`config.mk`:
```
export PLATFORM = asap7
export DESIGN_NAME = rfphoenix_dcache_wrbuf
export DESIGN_NICKNAME = d
export VERILOG_FILES = /design/src/rtl/rfphoenix_dcache_wrbuf.sv
export SDC_FILE = /design/constraint.sdc
export NUM_CORES = 2
export LEC_CHECK = 0
export BUFFER_PORTS_ARGS = -buffer_cell BUFx2_ASAP7_75t_R
export CORE_AREA = 2 2 77.7 77.9
export CORNER = BC
export CTS_BUF_LIST = BUFx2_ASAP7_75t_R
export DETAILED_ROUTE_END_ITERATION = 8
export DIE_AREA = 0 0 79.7 79.9
export PLACE_DENSITY = 0.5
export SLEW_MARGIN = 0
export SYNTH_ARGS = -nofsm -noshare
export SYNTH_HDL_FRONTEND = slang
export SYNTH_SLANG_ARGS = --single-unit
```
`constraint.sdc`:
```
# times in ps, capacitances in fF
create_clock -name clk -period 910 [get_ports clk]
set_clock_uncertainty 15 [all_clocks]
set_input_delay 45.5 -clock clk [delete_from_list [all_inputs] [get_ports clk]]
set_output_delay 45.5 -clock clk [all_outputs]
set_load 0.5 [all_outputs]
```
`src/rtl/rfphoenix_dcache_wrbuf.sv`:
```
// Store write buffer between the dcache write-enable generator and the data RAM.
// Merges stores to pending lines and drains one line per cycle when the read port is idle.
module rfphoenix_dcache_wrbuf #(
    parameter int DEPTH = 4,
    parameter int AWID  = 32,
    parameter int LOBIT = 6,
    parameter int WAYS  = 4
) (
    input  logic                         clk,
    input  logic                         rst_n,
    input  logic                         wr,
    input  logic [AWID-1:0]              wr_adr,
    input  logic [$clog2(WAYS)-1:0]      wr_way,
    input  logic [(8<<LOBIT)-1:0]        wr_dat,
    input  logic [(1<<LOBIT)-1:0]        wr_sel,
    input  logic                         rd_busy,
    input  logic [AWID-1:0]              rd_adr,
    output logic                         ram_we,
    output logic [AWID-LOBIT-1:0]        ram_adr,
    output logic [$clog2(WAYS)-1:0]      ram_way,
    output logic [(8<<LOBIT)-1:0]        ram_dat,
    output logic [(1<<LOBIT)-1:0]        ram_sel,
    output logic                         rd_hazard,
    output logic [$clog2(DEPTH):0]       count,
    output logic                         full,
    output logic                         empty,
    output logic                         ovf
);
    localparam int WW = $clog2(WAYS);
    localparam int LW = AWID - LOBIT;
    localparam int SW = 1 << LOBIT;
    localparam int DW = 8 * SW;
    localparam int PW = $clog2(DEPTH);
    localparam int CW = PW + 1;

    logic [DEPTH-1:0] valid_q, valid_d;
    logic [LW-1:0]    line_q [DEPTH];
    logic [LW-1:0]    line_d [DEPTH];
    logic [WW-1:0]    way_q  [DEPTH];
    logic [WW-1:0]    way_d  [DEPTH];
    logic [DW-1:0]    dat_q  [DEPTH];
    logic [DW-1:0]    dat_d  [DEPTH];
    logic [SW-1:0]    sel_q  [DEPTH];
    logic [SW-1:0]    sel_d  [DEPTH];

    logic [PW-1:0] head_q, head_d, tail_q, tail_d;
    logic [CW-1:0] count_q, count_d;
    logic          ovf_q, ovf_d;
    logic          ram_we_q, ram_we_d;
    logic [LW-1:0] ram_adr_q, ram_adr_d;
    logic [WW-1:0] ram_way_q, ram_way_d;
    logic [DW-1:0] ram_dat_q, ram_dat_d;
    logic [SW-1:0] ram_sel_q, ram_sel_d;

    logic [LW-1:0]    wr_line, rd_line;
    logic [DEPTH-1:0] hit, haz;
    logic             pop, merge, alloc, drop;
    logic             unused_lo;

    assign wr_line   = wr_adr[AWID-1:LOBIT];
    assign rd_line   = rd_adr[AWID-1:LOBIT];
    assign unused_lo = ^{wr_adr[LOBIT-1:0], rd_adr[LOBIT-1:0]};

    // The head entry leaving this edge is not a merge target: the store must land in a fresh entry.
    for (genvar gi = 0; gi < DEPTH; gi++) begin : g_cmp
        assign hit[gi] = valid_q[gi] && (line_q[gi] == wr_line) && (way_q[gi] == wr_way)
                         && !(pop && (head_q == PW'(gi)));
        assign haz[gi] = valid_q[gi] && (line_q[gi] == rd_line);
    end

    assign pop   = (count_q != '0) && !rd_busy;
    assign merge = wr && (|hit);
    assign alloc = wr && !merge && ((count_q != CW'(DEPTH)) || pop);
    assign drop  = wr && !merge && (count_q == CW'(DEPTH)) && !pop;

    always_comb begin
        valid_d   = valid_q;
        line_d    = line_q;
        way_d     = way_q;
        dat_d     = dat_q;
        sel_d     = sel_q;
        head_d    = head_q;
        tail_d    = tail_q;
        ovf_d     = ovf_q | drop;
        ram_we_d  = 1'b0;
        ram_adr_d = ram_adr_q;
        ram_way_d = ram_way_q;
        ram_dat_d = ram_dat_q;
        ram_sel_d = ram_sel_q;

        if (pop) begin
            ram_we_d        = 1'b1;
            ram_adr_d       = line_q[head_q];
            ram_way_d       = way_q[head_q];
            ram_dat_d       = dat_q[head_q];
            ram_sel_d       = sel_q[head_q];
            valid_d[head_q] = 1'b0;
            head_d          = head_q + 1'b1;
        end

        // Allocation after pop: when full, tail equals the head slot just vacated.
        if (merge) begin
            for (int i = 0; i < DEPTH; i++) begin
                if (hit[i]) begin
                    for (int b = 0; b < SW; b++) begin
                        if (wr_sel[b]) dat_d[i][8*b +: 8] = wr_dat[8*b +: 8];
                    end
                    sel_d[i] = sel_q[i] | wr_sel;
                end
            end
        end else if (alloc) begin
            valid_d[tail_q] = 1'b1;
            line_d[tail_q]  = wr_line;
            way_d[tail_q]   = wr_way;
            dat_d[tail_q]   = wr_dat;
            sel_d[tail_q]   = wr_sel;
            tail_d          = tail_q + 1'b1;
        end

        count_d = count_q + CW'(alloc) - CW'(pop);
    end

    always_ff @(posedge clk or negedge rst_n) begin
        if (!rst_n) begin
            valid_q   <= '0;
            head_q    <= '0;
            tail_q    <= '0;
            count_q   <= '0;
            ovf_q     <= 1'b0;
            ram_we_q  <= 1'b0;
            ram_adr_q <= '0;
            ram_way_q <= '0;
            ram_dat_q <= '0;
            ram_sel_q <= '0;
        end else begin
            valid_q   <= valid_d;
            head_q    <= head_d;
            tail_q    <= tail_d;
            count_q   <= count_d;
            ovf_q     <= ovf_d;
            ram_we_q  <= ram_we_d;
            ram_adr_q <= ram_adr_d;
            ram_way_q <= ram_way_d;
            ram_dat_q <= ram_dat_d;
            ram_sel_q <= ram_sel_d;
        end
    end

    // Payload is only meaningful under a valid bit, so it needs no reset.
    always_ff @(posedge clk) begin
        line_q <= line_d;
        way_q  <= way_d;
        dat_q  <= dat_d;
        sel_q  <= sel_d;
    end

    assign ram_we    = ram_we_q;
    assign ram_adr   = ram_adr_q;
    assign ram_way   = ram_way_q;
    assign ram_dat   = ram_dat_q;
    assign ram_sel   = ram_sel_q;
    assign rd_hazard = |haz;
    assign count     = count_q;
    assign full      = (count_q == CW'(DEPTH));
    assign empty     = (count_q == '0);
    assign ovf       = ovf_q;

endmodule

```
==> key figures <==
Cells and area
  • Area of the multi-input gates: 873 µm²
  • ANT cells: 0
  • Fraction of layout cells with a size suffix above 1: 0.509
  • Fin nets: 25080
  • Register area: 938 µm²
  • Layout area overhead: 35.9%
  • Final Non-Filler Cells: 25873
  • Fill cell count: 30238

Placement
  • Buffers on Ports: 1245
  • Inst Count DP: 16931
  • Detailed placer's ending HPWL: 40.2 mm
  • GP Congestion: slightly below 0.6

Global routing
  • Via count of the first global-routing pass: approximately 140k
  • GR Util All Layers: 0.112
  • Gr ovfl total: 0
  • Global-route wire length before repair: 88.1 mm
  • Largest net degree at the start of global routing: between 100 and 150

Logic synthesis
  • Synth top area share: 0.352
  • Flops & latches, synth: 3033
  • Top post-synthesis cells by area: DFFHQNx1 35%, DFFASRHQNx1 12%, AO21x1 9.5%
  • Warnings from Yosys: 1
  • Seq/Total Area, Yosys: 0.469
  • Cell Area, Synth: ~2000 µm²
  • Async SR Flop Fraction: 0.203
  • Post-Synthesis Cells: 15138
  • Area leader, netlist: DFFHQNx1
  • Synth Flop Type: DFFHQNx1
  • Netlist cell types: 44
  • Synth Area per Inst: 0.132 µm²

Clock tree
  • Max clock buf depth: 4
  • CTS sink cnt: between 3000 and 4000
  • Clk root buf: BUFx2
  • Post-CTS Resized: 0
  • Num CTS Buffers: around 570
  • Latest clock arrival within the worst-skew pair: approximately 150 ps
  • H-tree levels: 6
  • Clock transition at path regs: 21 ps
  • CTS tree: built

Setup path
  • R2R cell count: 12
  • FF-to-FF Start: count[1]
  • Critical Path Start Type: flop
  • R2R Setup Slk: 201 ps
  • Crit path max fanout: 57
  • Req. time, crit path: 1029 ps
  • Setup CP Type: flop to flop
  • Critical Path Sink Type: flop
  • FF-to-FF End: dat_q[364]
  • CP arrival: ~830 ps

Drt
  • # DRC: 0
  • Detail Route Antenna Nets: 0
  • Drt pass-1 iters: 4
  • Final WL: around 66 mm
  • Average wire per standard cell: between 2 and 3 µm
  • Vias: 179992
  • Via density: 6.96
  • Drt first-iter violations: roughly 3200

Run status
  • Status: finished with violations
  • Failing checks: negative hold slack, max-slew violations

Power and ir drop
  • P_sw: roughly 10 mW
  • Sequential Power Share: 0.383
  • Switching portion of total power: 0.346
  • Worst-case vdd ir drop: 0.00372 V
  • Clock power share: 0.117
  • Power Density: between 10000 and 15000 nW/µm²
  • Leak Pwr: 1530 nW
  • Gate power share: 0.500
  • Internal Power: 19.2 mW
  • Power Total: 29.3 mW

Hold path
  • Hold Path Stages: 8
  • Worst hold start: wr_dat[153]
  • Worst Hold End: dat_q[153]
  • Worst hold path class: primary input to flop

STA
  • Slew Viols, Final: 118
  • Relative slew margins: -0.102
  • Worst Tran Pin Value: 353 ps
  • Final hold vios: around 380
  • Setup TNS: 0 ps
  • Worst hold slack: -25.5 ps
  • FMAX: 1410 MHz
  • # setup viols final: 0
  • Period utilization: 0.779
  • Unrepaired setup endpoints after global routing: false
  • Final worst path period need: 709 ps

Floorplan
  • Num ports: between 1000 and 1500
  • Die height: around 80 µm
  • Die ar.: 6370 µm²
  • Core area: 5720 µm²
  • Die Width: 79.7 µm
  • Row cnt: 280
  • Initial Util: 0.350

Flow run
  • Max Cap Viol: 0
## registers in the layout, summed over array words and instances (netlist names)
| signal | flops |
|---|---|
| dat_q | 2048 |
| sel_q | 256 |
| way_q | 8 |
| tail_q | 2 |
| ram_way | 2 |
| head_q | 2 |
| ram_dat | 512 |
| line_q | 104 |
| ovf | 1 |
| count | 3 |
| ram_adr | 26 |
| valid_q | 4 |
| ram_we | 1 |
| ram_sel | 64 |
## cell type report
type	instances	share of cell area
Sequential cell	3033	0.345
Multi-Input combinational cell	8899	0.321
Timing Repair Buffer	9322	0.253
Inverter	1992	0.0321
Clock buffer	933	0.0250
Tap cell	983	0.0106
Tie cell	617	0.00993
Clock inverter	94	0.00304
## cell families (layout without fill, tap and decap cells)
logic type                 Yosys count  after routing  synth area share
AOI/OAI and AO/OA                 4973           4973             0.256
and+or+nand+nor                   3788           3788             0.169
buffers and inverters             3205          12341            0.0939
DFF                               3033           3033             0.469
xor gates and xnor gates           137            137            0.0111
adders and majority gates            1              1          0.000102
other                                1            617         0.0000219
## timing repair
action                    in CTS  in global routing
hold endpoints to repair    3102               2055
setup buffers                  0                  0
hold buffers                3595               4315
## critical path, cell delays in order, from the launching register on
cell and delay (ps):
DFFASRHQNx1 64, AO31x2 52, NOR2x1 38, AO21x1 25, OR5x1 35, AND4x1 14, BUFx3 47, NAND2x2 88
NAND2x2 62, BUFx6f 50, AND2x2 48, AO21x1 18, BUFx2 13
## Yosys cell counts (all sizes together), types with 2 or more instances
library cell and n:
DFFHQN 2416, AO21 2173, INV 1992, NAND2 1296, BUF 1213, OA211 1211
NOR2 1050, OA21 741, DFFASRHQN 617, OR3 610, AOI21 516, AND3 505
AO22 277, AND2 109, AND4 96, XNOR2 74, OR2 68, XOR2 63
OR4 24, OAI22 19, AO221 16, OR5 13, AND5 6, NOR3 6
NAND3 5, AO32 4, AOI22 3, OA22 3, OAI21 3, AO222 2
AOI221 2
## placed cells by master (no fill, tap or decap), types with 66 or more instances in the layout
master / n
AND2x2: 99
AND3x1: 505
AND4x1: 96
AO21x1: 2168
AO22x1: 277
AOI21x1: 516
BUFx2: 10087
BUFx3: 116
DFFASRHQNx1: 617
DFFHQNx1: 2416
INVx1: 1993
NAND2x1: 1230
NAND2x2: 66
NOR2x1: 1050
OA211x2: 1211
OA21x2: 741
OR2x2: 68
OR3x1: 610
TIEHIx1: 617
## power by group through the flow
| stage | registers (mW) | logic (mW) | clock network (mW) |
|---|---|---|---|
| floorplan | 11.2 | 10.3 | 0 |
| global placement | 11.4 | 12.1 | 0 |
| detailed placement | 11.4 | 12.2 | 0 |
| CTS | 11.2 | 13.3 | 3.44 |
| global route | 11.4 | 15.3 | 3.65 |
| finish | 11.2 | 14.6 | 3.42 |
## routing by layer
layer	GRT usage	vias to the layer above	share of wire	wire length, µm
M1	-	68576	-	-
M2	0.256	99109	0.38	25100
M3	0.214	10492	0.48	31400
M4	0.0466	1791	0.11	7220
M5	0.0331	20	0.034	2230
M6	0.000202	4	0.00021	14
M7	0.000188	-	0.00018	12
## through the flow
step	area (µm²)	setup slack (ps)	utilization	hold WS, ps
3_3_place_gp	2060	258	0.361	27.8
4_1_cts	2400	234	0.420	-135
3_5_place_dp	2060	256	0.361	27.9
6_report	2720	201	0.475	-25.5
5_1_grt	2720	193	0.475	-61.4
2_1_floorplan	2030	553	-	13.6
## worst max-delay path by stage
| stage | from | end | slack (ps) |
|---|---|---|---|
| final | count[1] | dat_q[364] | 201 |
| after global routing | count[1] | dat_q[363] | 193 |
| after CTS | count[1] | dat_q[375] | 234 |
| after detailed placement | count[1] | dat_q[370] | 256 |
| after global placement | rd_busy | dat_q[260] | 258 |
| after floorplan | count[1] | count[2] | 553 |
(Power assumes the default switching activity.)
